==> config.mk <==
export PLATFORM = ihp-sg13g2
export DESIGN_NAME = wb_commit_unit
export DESIGN_NICKNAME = d
export VERILOG_FILES = /design/src/rtl/wb_commit_unit.sv
export SDC_FILE = /design/constraint.sdc
export NUM_CORES = 1
export LEC_CHECK = 0
export ABC_AREA = 1
export BUFFER_PORTS_ARGS = -buffer_cell sg13g2_buf_2
export CAP_MARGIN = 10
export CORE_MARGIN = 20
export CORE_UTILIZATION = 35
export DETAILED_ROUTE_END_ITERATION = 8
export SLEW_MARGIN = 20
export SYNTH_ARGS = -nofsm -noshare
export SYNTH_HDL_FRONTEND = slang
export SYNTH_SLANG_ARGS = --single-unit
==> constraint.sdc <==
create_clock -name clk -period 5.75 [get_ports clk]
set_input_delay 0.2875 -clock clk [delete_from_list [all_inputs] [get_ports clk]]
set_output_delay 0.2875 -clock clk [all_outputs]
set_load 0.05 [all_outputs]
==> src/rtl/wb_commit_unit.sv <==
// Writeback commit unit: takes the dual-lane EX/WB results, filters them,
// and retires them in program order onto one or two register-file write ports.
// Writes that cannot retire this cycle wait in a small pending FIFO. Readers
// query that FIFO through the lookup ports.
module wb_commit_unit #(
    parameter int unsigned DEPTH     = 4,
    parameter int unsigned DUAL_PORT = 0
) (
    input  logic        clk,
    input  logic        rst,
    input  logic        reg_write1_wb,
    input  logic        reg_write2_wb,
    input  logic [4:0]  rd1_wb,
    input  logic [4:0]  rd2_wb,
    input  logic [2:0]  au_mul_lsu1_wb,
    input  logic [2:0]  au_mul_lsu2_wb,
    input  logic [31:0] au1_wb,
    input  logic [31:0] au2_wb,
    input  logic [31:0] mul1_wb,
    input  logic [31:0] mul2_wb,
    input  logic [31:0] lsu_wb,
    output logic        rf_we1,
    output logic [4:0]  rf_waddr1,
    output logic [31:0] rf_wdata1,
    output logic        rf_we2,
    output logic [4:0]  rf_waddr2,
    output logic [31:0] rf_wdata2,
    output logic        wb_stall,
    input  logic [4:0]  lookup_addr1,
    input  logic [4:0]  lookup_addr2,
    output logic        lookup_hit1,
    output logic [31:0] lookup_data1,
    output logic        lookup_hit2,
    output logic [31:0] lookup_data2,
    output logic        sel_err,
    output logic        ovf
);

    localparam int unsigned PW = $clog2(DEPTH);
    localparam int unsigned CW = $clog2(DEPTH + 1);
    localparam int unsigned NP = (DUAL_PORT != 0) ? 2 : 1;
    localparam logic [CW-1:0] NP_C    = CW'(NP);
    localparam logic [CW-1:0] DEPTH_C = CW'(DEPTH);
    // Two free entries absorb the pair already in flight when stall rises.
    localparam logic [CW-1:0] STALL_C = CW'(DEPTH - 2);

    typedef struct packed {
        logic [4:0]  addr;
        logic [31:0] data;
    } wr_t;

    function automatic logic is_onehot(input logic [2:0] s);
        return (s == 3'b001) || (s == 3'b010) || (s == 3'b100);
    endfunction

    function automatic logic [31:0] pick(input logic [2:0] s, input logic [31:0] au,
                                         input logic [31:0] mul, input logic [31:0] lsu);
        case (s)
            3'b001:  return au;
            3'b010:  return mul;
            3'b100:  return lsu;
            default: return '0;
        endcase
    endfunction

    wr_t           fifo_q [DEPTH];
    logic [PW-1:0] rd_ptr_q, rd_ptr_d, wr_ptr_q, wr_ptr_d;
    logic [CW-1:0] count_q, count_d;
    logic          we1_q, we1_d, we2_q, we2_d;
    logic [4:0]    waddr1_q, waddr1_d, waddr2_q, waddr2_d;
    logic [31:0]   wdata1_q, wdata1_d, wdata2_q, wdata2_d;
    logic          stall_q, stall_d, sel_err_q, sel_err_d, ovf_q, ovf_d;

    logic          v1, v2;
    wr_t           lane1, lane2;
    wr_t           cand [4];
    logic [3:0]    cand_v;
    wr_t           e0, e1;
    logic          e0_v, e1_v;
    logic          push1, push2, push_a_en, push_b_en;
    wr_t           push_a, push_b;
    logic [CW-1:0] pop_n, free_n, want_n, acc_n;

    // Lane decode: select result, drop x0 / illegal selects, resolve same-cycle WAW.
    always_comb begin
        lane1.addr = rd1_wb;
        lane1.data = pick(au_mul_lsu1_wb, au1_wb, mul1_wb, lsu_wb);
        lane2.addr = rd2_wb;
        lane2.data = pick(au_mul_lsu2_wb, au2_wb, mul2_wb, lsu_wb);
        v1 = reg_write1_wb && (rd1_wb != 5'd0) && is_onehot(au_mul_lsu1_wb);
        v2 = reg_write2_wb && (rd2_wb != 5'd0) && is_onehot(au_mul_lsu2_wb);
        if (v1 && v2 && (rd1_wb == rd2_wb)) begin
            v1 = 1'b0;
        end
        sel_err_d = (reg_write1_wb && !is_onehot(au_mul_lsu1_wb)) ||
                    (reg_write2_wb && !is_onehot(au_mul_lsu2_wb));
    end

    // Retire selection, FIFO push/pop accounting and stall computation.
    always_comb begin
        // Only the two oldest FIFO entries can ever reach a port this cycle.
        cand[0]   = fifo_q[rd_ptr_q];
        cand_v[0] = count_q >= CW'(1);
        cand[1]   = fifo_q[rd_ptr_q + PW'(1)];
        cand_v[1] = count_q >= CW'(2);
        cand[2]   = lane1;
        cand_v[2] = v1;
        cand[3]   = lane2;
        cand_v[3] = v2;

        e0   = '0;
        e1   = '0;
        e0_v = 1'b0;
        e1_v = 1'b0;
        for (int i = 0; i < 4; i++) begin
            if (cand_v[i]) begin
                if (!e0_v) begin
                    e0   = cand[i];
                    e0_v = 1'b1;
                end else if (!e1_v) begin
                    e1   = cand[i];
                    e1_v = 1'b1;
                end
            end
        end

        we1_d    = e0_v;
        waddr1_d = e0_v ? e0.addr : 5'd0;
        wdata1_d = e0_v ? e0.data : 32'd0;
        we2_d    = 1'b0;
        waddr2_d = 5'd0;
        wdata2_d = 32'd0;
        if ((NP == 2) && e1_v) begin
            we2_d    = 1'b1;
            waddr2_d = e1.addr;
            wdata2_d = e1.data;
            // Same address on both ports: the younger write alone survives.
            if (e0.addr == e1.addr) begin
                we1_d    = 1'b0;
                waddr1_d = 5'd0;
                wdata1_d = 32'd0;
            end
        end

        pop_n = (count_q >= NP_C) ? NP_C : count_q;

        // A lane is queued when its position in the retire stream is past the ports.
        push1  = v1 && (count_q >= NP_C);
        push2  = v2 && ((count_q + CW'(v1)) >= NP_C);
        push_a = push1 ? lane1 : lane2;
        push_b = lane2;
        want_n = CW'(push1) + CW'(push2);
        free_n = DEPTH_C - count_q + pop_n;
        acc_n  = (want_n > free_n) ? free_n : want_n;
        ovf_d  = ovf_q | (want_n > free_n);

        push_a_en = acc_n >= CW'(1);
        push_b_en = acc_n >= CW'(2);

        rd_ptr_d = rd_ptr_q + PW'(pop_n);
        wr_ptr_d = wr_ptr_q + PW'(acc_n);
        count_d  = count_q - pop_n + acc_n;
        stall_d  = count_d >= STALL_C;
    end

    // Control and RF-port registers with synchronous reset.
    always_ff @(posedge clk) begin
        if (rst) begin
            rd_ptr_q  <= '0;
            wr_ptr_q  <= '0;
            count_q   <= '0;
            we1_q     <= 1'b0;
            waddr1_q  <= 5'd0;
            wdata1_q  <= 32'd0;
            we2_q     <= 1'b0;
            waddr2_q  <= 5'd0;
            wdata2_q  <= 32'd0;
            stall_q   <= 1'b0;
            sel_err_q <= 1'b0;
            ovf_q     <= 1'b0;
        end else begin
            rd_ptr_q  <= rd_ptr_d;
            wr_ptr_q  <= wr_ptr_d;
            count_q   <= count_d;
            we1_q     <= we1_d;
            waddr1_q  <= waddr1_d;
            wdata1_q  <= wdata1_d;
            we2_q     <= we2_d;
            waddr2_q  <= waddr2_d;
            wdata2_q  <= wdata2_d;
            stall_q   <= stall_d;
            sel_err_q <= sel_err_d;
            ovf_q     <= ovf_d;
        end
    end

    // Pending-write storage; contents are only meaningful below count_q.
    always_ff @(posedge clk) begin
        if (!rst) begin
            if (push_a_en) begin
                fifo_q[wr_ptr_q] <= push_a;
            end
            if (push_b_en) begin
                fifo_q[wr_ptr_q + PW'(1)] <= push_b;
            end
        end
    end

    logic [4:0]  la [2];
    logic        lh [2];
    logic [31:0] ld [2];

    // Lookup: later matches override earlier ones, so scan lowest priority first.
    always_comb begin
        la[0] = lookup_addr1;
        la[1] = lookup_addr2;
        for (int q = 0; q < 2; q++) begin
            lh[q] = 1'b0;
            ld[q] = 32'd0;
            if (la[q] != 5'd0) begin
                if (we1_q && (waddr1_q == la[q])) begin
                    lh[q] = 1'b1;
                    ld[q] = wdata1_q;
                end
                if (we2_q && (waddr2_q == la[q])) begin
                    lh[q] = 1'b1;
                    ld[q] = wdata2_q;
                end
                for (int i = 0; i < DEPTH; i++) begin
                    if ((CW'(i) < count_q) && (fifo_q[rd_ptr_q + PW'(i)].addr == la[q])) begin
                        lh[q] = 1'b1;
                        ld[q] = fifo_q[rd_ptr_q + PW'(i)].data;
                    end
                end
            end
        end
    end

    assign rf_we1       = we1_q;
    assign rf_waddr1    = waddr1_q;
    assign rf_wdata1    = wdata1_q;
    assign rf_we2       = we2_q;
    assign rf_waddr2    = waddr2_q;
    assign rf_wdata2    = wdata2_q;
    assign wb_stall     = stall_q;
    assign sel_err      = sel_err_q;
    assign ovf          = ovf_q;
    assign lookup_hit1  = lh[0];
    assign lookup_data1 = ld[0];
    assign lookup_hit2  = lh[1];
    assign lookup_data2 = ld[1];

endmodule
# Word level (Yosys, flattened, before mapping)
# Memories as Yosys holds them, arrays and structs flattened. A register that Yosys moved wholly into a read port is not among the register bits.
# Index checks and enable logic that the tools add are counted.
# W data, S select, Z words.
op_classes:
  reduce_logical: 32
  n_addsub: 12
  n_mux: 48
  n_mul: 0
  n_eq_ne: 17
  n_shift: 0
  div_mod_pow: 0
  order_cmp: 11
  bitwise_logic: 2
ops:
  columns: ["op", "n"]
  rows:
  - ["$mux W32", 12]
  - ["$mux W37", 8]
  - ["$pmux W32 S3", 2]
  - ["$eq A5 B5 Y1", 11]
  - ["$mux W1", 23]
  - ["$logic_and A1 B1 Y1", 20]
  - ["$reduce_bool A5 Y1", 4]
  - ["$ge A3 B1 Y1 const B", 3]
  - ["$ge A3 B2 Y1 const B", 3]
  - ["$add A3 B3 Y3", 2]
  - ["$eq A3 B1 Y1 const B", 2]
  - ["$eq A3 B2 Y1 const B", 2]
  - ["$eq A3 B3 Y1 const B", 2]
  - ["$lt A1 B3 Y1 const A", 2]
  - ["$lt A2 B3 Y1 const A", 2]
  - ["$mux W3", 2]
  - ["$logic_or A1 B1 Y1", 5]
  - ["$add A2 B1 Y2 const B", 2]
  - ["$add A2 B2 Y2", 2]
  - ["$add A2 B2 Y2 const B", 2]
  - ["$add A3 B1 Y3", 1]
  - ["$gt A2 B3 Y1", 1]
  - ["$sub A3 B3 Y3", 1]
  - ["$sub A3 B3 Y3 const A", 1]
  - ["6 further kinds", 7]
totals:
  wordCells: 132
  mem_bits_ro: 0
  n_memories: 1
  output_inout_bits: 145
  latch_bits: 0
  ram_bits: 148
  register_bits: 48
  input_bits: 190
memory_table:
  columns: ["memory", "depth", "width", "read_ports", "rd_clocked_by_memory_dff", "write_ports", "line_no", "rtl"]
  rows:
  - ["fifo_q", 4, 37, 4, 1, 2, "66", "wr_t fifo_q [DEPTH];"]

# Depth between registers and ports, before layout
# Gate-level depths: netlist (run 1).
logic_depth:
  word_depth: 17
  ltp_mapped: 28
  ltp_nobuf: 22

# Least setup slack after synthesis (run 1)
# No wires, ideal clock.
synth_path:
  path_type: "register to output"
  startpoint: "reg rd_ptr_q[0]"
  endpoint: "out lookup_data2[16]"
  path_slack_ns: 3.289
  arrival_ns: 2.173
  t_required_ns: 5.463
  stages_incl_launch_ff: 15
  cell_sequence: "dfrbpq_1 -> buf_1 -> xnor2_1 -> buf_2 -> inv_1 -> buf_1 -> o21ai_1 -> xnor2_1 -> nand4_1 -> nor3_1 -> buf_1 -> buf_1 -> nand3b_1 -> nand2_1 -> a221oi_1"
synth_via:
  elab_chain_len: 8
synth_lines:
  columns: ["element", "line_no", "rtl"]
  rows:
  - ["start, declared", "67", "logic [PW-1:0] rd_ptr_q, rd_ptr_d, wr_ptr_q, wr_ptr_d;"]
  - ["start signal, assigned", "182", "rd_ptr_q <= rd_ptr_d;"]
  - ["$add A2 B1 Y2", "230, 232", null]
  - ["$mem_v2 Z4 W37 (*)", null, null]
  - ["$eq A5 B5 Y1", "230", "if ((CW'(i) < count_q) && (fifo_q[rd_ptr_q + PW'(i)].addr == la[q])) begin"]
  - ["$logic_and A1 B1 Y1", "230", null]
  - ["$mux W32 (2 in a row)", "230", null]
  - ["$mux W32 (*)", "230", null]
  - ["$mux W32 (*)", "220", "if (la[q] != 5'd0) begin"]
  - ["end, declared", "34", "output logic [31:0] lookup_data2,"]
# Mark *: on every way between the ends. The rest lies on a longest branch, timed or not.

# Final worst setup path (run 1)
layout_path:
  startpoint: "reg rd_ptr_q[0]"
  endpoint: "out lookup_data1[10]"
layout_via:
  elab_chain_len: 8
layout_lines:
  columns: ["element", "line_no", "rtl"]
  rows:
  - ["$add A2 B1 Y2", "230, 232", null]
  - ["$mem_v2 Z4 W37 (*)", null, null]
  - ["$eq A5 B5 Y1", "230", null]
  - ["$logic_and A1 B1 Y1", "230", null]
  - ["$mux W32 (2 in a row)", "230", null]
  - ["$mux W32 (*)", "230", null]
  - ["$mux W32 (*)", "220", null]
  - ["end, declared", "32", "output logic [31:0] lookup_data1,"]
# Marks and branches as above.

==> results.md, run 1 <==
- Max-slew headroom: 0.566
- ANT cells: 0
- Post-layout util: 0.408
- Die Width: between 300 and 400 um
- Setup TNS: 0 ps
- Post-layout minimum cycle time: 3670 ps
- Worst setup SP type: flop
- Clock buffer depth: 3
- Tap Count: 0
- HPWL Detailed: around 92000 um
- Post-Route WL: ~110000 um
- Avg Inst Size Synth: ~11 sq um
- Worst IR Drop VDD: roughly 13000 uV
- CP Class: flop to output port
- CTS tree: done
- Num rows: 83
- Antenna violations before repair: 0
- CP cell instances: buf_1 > buf_1 > buf_1 > o21ai_1 > o21ai_1 > xnor2_1 > nand2_1 > nor4_1 > buf_2 > buf_1 > a21oi_1 > a221oi_1 > buf_2
- Iter 0 DRT Violations: ~1200
- Fin nets: approximately 4000
- Leading area contributor after synthesis: dfrbpq_1
- Synth cell count leaders: nand2_1 (834), o21ai_1 (414), buf_1 (294)
- Via count: approximately 21000
- TritonRoute pass-1 iters: 5
- Most frequent cell after synthesis: nand2_1
- Num CTS Buffers: between 40 and 50
- First-pass GRT wire length: between 150000 and 200000 um
- Post-CTS Resized: 0
- Synthesized instance count: 3176
- Max Cap Viol: 0
- GRT Overall Usage: 0.104
- Largest net degree at the start of global routing: 17
- Final Hold Fails: 0
- Sequential area share after synthesis: 0.270
- Required time worst endpoint: 5460 ps
- Slowest stage delay, CP: 860 ps
- Non-Filler Cell Area, Final: just over 40000 sq um
- Hold Crit Class: primary input to flop
- Gr ovfl total: 0
- Routability Congestion: about 0.59
- Slowest CP cell: nor4_1
- Worst-Margin Slew: ~1100 ps
- Die Ht: approximately 360 um
- Die area: 129000 sq um
- Run status: finished, violations left
- Layout cell share with drive strength beyond 1: 0.100
- Port Buffers: between 200 and 300
- Max-fanout violation count: 1
- # hold bufs at CTS: 0
- Setup violators final: 0
- Vias per Instance: 5.76
- Top FF cell, synth: dfrbpq_1
- Worst hold slack: roughly 200 ps
- Static Leakage: between 3000 and 4000 nW
- Area Growth Syn to Fin: 14.7%
- Violated checks: max-fanout violations
- Fmax: ~270 MHz
- Final Max Slew Viols: 0
- Post-synthesis cell area: about 36000 sq um
- Wire per inst: between 20 and 30 um
- Multi-input gate area in the final layout: just over 20000 sq um
- Vias in the first global route: 21900
- Fin crit share: 0.639
- Fillcell total: roughly 6700
- Root buf cell: buf_16
- DRT antenna net count: 0
- Post-CTS Setup Inserts: 0
- RSZ-0062 raised after global routing: false
- Synth cell types: 36
- DP Area: 38600 sq um
- Ranking of synthesized cells by area: dfrbpq_1 (27%), nand2_1 (17%), o21ai_1 (11%)
- CTS H-tree depth: 5
- Clk pin slew, worst setup/hold paths: around 20 ps
- Core box area: about 100000 sq um
- Worst Skew: 9.50 ps
- CP Capture Type: output port
- Worst Path Arrival: about 3400 ps
- Drc violations: 0
- Area fraction of the dominant cell type after synthesis: 0.270
- Sink Count: between 150 and 200
- Yosys reg bits: approximately 200
- Initial Util: 0.356
- Pwr dens: ~170 nW/um^2
- CP most frequent cell: buf_1
- Synth warnings: 1
- IO Pins: between 300 and 400
- Register area: ~9600 sq um
- Max FO, Critical Path: 8
- Clk Latency, worst-skew pair: ~300 ps
- Tot Pwr: slightly below 7 mW
## state kept, by name, summed over array words and instances, names as in the netlist
signal     cells
rf_waddr1      5
wb_stall       1
rf_we1         1
wr_ptr_q       2
count_q        3
rd_ptr_q       2
sel_err        1
rf_wdata1     32
ovf            1
fifo_q       148
## kinds of logic after synthesis
logic type / Yosys count / synth area share
and+or+nand+nor: 1448 / 0.326
AOI/OAI and AO/OA: 847 / 0.235
other: 2 / 0.000408
xor gates and xnor gates: 45 / 0.0183
muxes: 2 / 0.00102
buffers and inverters: 636 / 0.150
DFF: 196 / 0.270
## critical path: cells and delay by family (launching register included)
kind                      cells  cell delay [ps]
buffers and inverters         6             1180
and+or+nand+nor               2              930
xor gates and xnor gates      1              140
DFF                           1              220
AOI/OAI and AO/OA             4              610
## cell type report
| type | instances | share of cell area |
|---|---|---|
| Clock buffer | 49 | 0.0544 |
| Clock inverter | 4 | 0.000533 |
| Inverter | 244 | 0.0329 |
| Multi-Input combinational cell | 2342 | 0.505 |
| Sequential cell | 196 | 0.235 |
| Tie cell | 234 | 0.0416 |
| Timing Repair Buffer | 658 | 0.130 |
## worst paths after layout
| kind | endpoint | slack [ps] | from | cells past startpoint |
|---|---|---|---|---|
| min reg2reg | fifo_q[0][26] | 300 | fifo_q[0][26] | 2 |
| min | rd_ptr_q[0] | 200 | rst | 2 |
| max | lookup_data1[10] | 2080 | rd_ptr_q[0] | 13 |
| max reg2reg | fifo_q[2][23] | 2450 | count_q[1] | 23 |
## stage by stage
stage          std cells  setup slack (ps)
2_1_floorplan       3408              3290
3_3_place_gp        3674              2330
3_5_place_dp        3674              2160
4_1_cts             3727              1910
5_1_grt             3727              1610
6_report            3727              2080
## layout by cell type, fill, tap and decap left out, drive strengths merged, types with 25 or more instances in the layout
cell type	n
a21oi	284
a221oi	107
a22oi	32
and3	25
buf	707
dfrbpq	196
inv	248
nand2	848
nand3	254
nand3b	31
nor2	178
nor2b	31
o21ai	414
tiehi	196
tielo	38
xnor2	40
## layer usage
layer / vias up / wire length [um] / GRT usage
Metal1: 11500 / - / -
Metal2: 9597 / 40400 / 0.181
Metal3: 389 / 63400 / 0.229
Metal4: 2 / 2310 / 0
Metal5: - / 2 / 0
## where the power goes
| part | switching, mW | internal, mW |
|---|---|---|
| registers | 0.149 | 2.20 |
| clock network | 0.515 | 1.24 |
| logic | 1.93 | 0.803 |
| total | 2.60 | 4.24 |
Note: power is estimated with default switching activity, not from simulation.
==> inputs of run 2 (changes only) <==
--- a/config.mk
+++ b/config.mk
@@ -5,7 +5,7 @@
 export SDC_FILE = /design/constraint.sdc
 export NUM_CORES = 1
 export LEC_CHECK = 0
-export ABC_AREA = 1
+export ABC_AREA = 0
 export BUFFER_PORTS_ARGS = -buffer_cell sg13g2_buf_2
 export CAP_MARGIN = 10
 export CORE_MARGIN = 20
==> constraint.sdc (replaced) <==
create_clock -name clk -period 3.67 [get_ports clk]
set_input_delay 0.1835 -clock clk [delete_from_list [all_inputs] [get_ports clk]]
set_output_delay 0.1835 -clock clk [all_outputs]
set_load 0.05 [all_outputs]
==> run 2 against run 1 <==
Net effect:
- the run still ends with max-fanout violations unresolved
- non-clock buffer count down 79
- die area down 4.9%
- synthesized area down 5.5%
- power up 18%
- first-iteration DRC count up 18%
- critical path type unchanged
- critical endpoint is now lookup_data2[21]
- highest routed layer unchanged
==> results.md, run 2 <==
- Num CTS Buffers: 49
- Run status: finished, violations left
- Fin nets: roughly 3100
- Psw: 2.06 mW
- Max-fanout violation count: 1
- Die area: around 120000 sq um
- DP Area: roughly 36000 sq um
- Setup TNS: 0 ps
- Clk pin slew, worst setup/hold paths: around 20 ps
- GRT Overall Usage: 0.111
- Static Leakage: between 3000 and 4000 nW
- Post-synthesis mux area share: 0.163
- Commonest cells after routing, fill and taps aside: buf_2 (317), buf_1 (261), mux2_1 (260), a22oi_1 (232), o21ai_1 (217)
- Synthesized instance count: roughly 2400
- Avg Inst Size Synth: about 14 sq um
- Number of flip-flops in the largest register: 148
- Max Cap Viol: 0
- Leading area contributor after synthesis: dfrbpq_1
- Violated checks: max-fanout violations
- # hold bufs at CTS: 0
- Worst-Margin Slew: approximately 900 ps
- CP cell instances: buf_2 > buf_2 > buf_1 > mux4_1 > xnor2_1 > nand4_1 > nor3_1 > nor4_1 > buf_2 > buf_2 > a22oi_1 > o21ai_1 > buf_2
- Top FF cell, synth: dfrbpq_1
- Antenna violations before repair: 0
- First-pass GRT wire length: ~150000 um
- Largest family of logic cells by synthesized area: simple AND/OR/NAND/NOR gates
- Internal: between 6 and 7 mW
- CTS tree: done
- HPWL Detailed: approximately 90000 um
- Clock buffer depth: 3
- Num rows: a little over 80
- Core box area: around 95000 sq um
- Root buf cell: buf_16
- Area fraction of the dominant cell type after synthesis: 0.285
- Ranking of synthesized cells by area: dfrbpq_1 (29%), mux2_1 (14%), a22oi_1 (7.5%)
- Comb pwr share: 0.234
- Die Ht: between 300 and 400 um
- Vias in the first global route: 18800
- Yosys reg bits: ~200
- Seq pwr share: 0.421
- Worst setup SP type: flop
- Non-Filler Cell Area, Final: between 30000 and 40000 sq um
- IO Pins: about 340
- Xor-xnor portion of the synthesized cell area: 0.0267
- WL Metal2: 52400 um
- Post-synthesis simple-gate area fraction: 0.197
- CTS H-tree depth: 5
- Post-Route WL: ~110000 um
- Sequential area share after synthesis: 0.285
- Synth warnings: 1
- Worst reg-to-reg path cell count: 11
- Fin crit share: 0.907
- Crit-path leading delay family: buffers and inverters
- Sink Count: a little under 200
- Worst Path Arrival: 3140 ps
- Most flop-heavy register: fifo_q
- Iter 0 DRT Violations: ~1500
- Largest net degree at the start of global routing: 17
- Fmax: 301 MHz
- Critical path buffer and inverter count: 6
- Most frequent cell after synthesis: mux2_1
- Pwr dens: approximately 210 nW/um^2
- Initial Util: 0.355
- Area Growth Syn to Fin: 14.5%
- Hold Crit Class: primary input to flop
- Post-layout minimum cycle time: about 3300 ps
- Via count: approximately 19000
- TritonRoute pass-1 iters: 5
- Final Max Slew Viols: 0
- Drc violations: 0
- Max FO, Critical Path: 8
- CP Class: flop to output port
- Die Width: around 350 um
- Setup violators final: 0
- Worst IR Drop VDD: between 10000 and 15000 uV
- Sw Share: 0.255
- Post-CTS Resized: 0
- Worst Skew: 8.16 ps
- Clk Latency, worst-skew pair: approximately 300 ps
- Max layer used: Metal5
- Port Buffers: just under 300
- Max-slew headroom: 0.640
- Metal3 wire len: 46400 um
- Clock power share: 0.344
- ANT cells: 0
- Slowest CP cell: nor4_1
- RSZ-0062 raised after global routing: false
- Required time worst endpoint: between 3000 and 4000 ps
- Tap Count: 0
- Post-CTS Setup Inserts: 0
- CP most frequent cell: buf_2
- DRT antenna net count: 0
- Final Hold Fails: 0
- Worst hold path depth: 2
- Layout cell share with drive strength beyond 1: 0.132
- Post-synthesis compound-gate area fraction: 0.194
- Gr ovfl total: 0
- Wire per inst: approximately 37 um
- CP Capture Type: output port
- Post-synthesis cell area: around 34000 sq um
- Routability Congestion: ~0.56
- Wire length on Metal4: just under 9000 um
- Most common cell after layout, fill and taps aside: buf_2
- Synth cell count leaders: mux2_1 (260), a22oi_1 (232), o21ai_1 (217)
- Vias per Instance: about 6.6
- Critical path depth: 13
- Slowest stage delay, CP: around 650 ps
- Synth cell types: 43
## run 2: worst paths after layout
path                             startpoint               end  slack (ps)
worst max register to register   count_q[0]     fifo_q[2][18]         870
worst min register to register          ovf               ovf         290
worst min-delay path                    rst       wr_ptr_q[1]          70
worst max-delay path            rd_ptr_q[1]  lookup_data2[21]         340
## run 2: power by group through the flow
stage                     combinational, mW  clock (mW)  sequential [mW]
after floorplan                        1.44           0             3.37
after global placement                 1.83           0             3.40
after global routing                   2.05        2.87             3.42
after CTS                              1.86        2.78             3.39
final                                  1.89        2.78             3.40
after detailed placement               1.84           0             3.41
## run 2: cell type report
type / instances / area, sq um
flip-flops and latches: 196 / 9600
clock buffers: 49 / 2220
multi-input cells: 1708 / 19500
inverters: 121 / 660
tie cells: 234 / 1700
clock inverters: 4 / 21.8
repair buffers: 579 / 4790
fillers: 6066 / 56300
## run 2: routing by layer
| layer | GRT usage | vias to the layer above |
|---|---|---|
| Metal1 | - | 9315 |
| Metal2 | 0.261 | 8920 |
| Metal3 | 0.175 | 904 |
| Metal4 | 0.0155 | 39 |
| Metal5 | 0.00186 | - |
## run 2: logic make-up after synthesis
| group | count (synthesis) |
|---|---|
| muxes | 281 |
| buffers and inverters | 464 |
| and+or+nand+nor | 761 |
| DFF | 196 |
| other | 2 |
| xor gates and xnor gates | 62 |
| AOI/OAI and AO/OA | 604 |
## run 2: worst register-to-register path: stages (launching register included)
cell and delay, ps:
dfrbpq_1 240, nor3_1 360, buf_1 260, buf_1 160, buf_1 210, nor3_1 90, o21ai_1 70, nand3_1 560
buf_2 290, buf_1 190, o21ai_1 150, a21o_1 100
## run 2: per-stage QoR
| stage | worst slack [ps] | cells | utilization | hold slack (ps) | total power, mW |
|---|---|---|---|---|---|
| 3_5_place_dp | 727 | 2838 | 0.383 | 285 | 5.25 |
| 5_1_grt | 122 | 2891 | 0.407 | 16.2 | 8.34 |
| 6_report | 342 | 2891 | 0.407 | 66.2 | 8.07 |
| 3_3_place_gp | 822 | 2838 | 0.383 | 285 | 5.23 |
| 4_1_cts | 366 | 2891 | 0.407 | 24.1 | 8.03 |
| 2_1_floorplan | 1660 | 2602 | - | 288 | 4.81 |
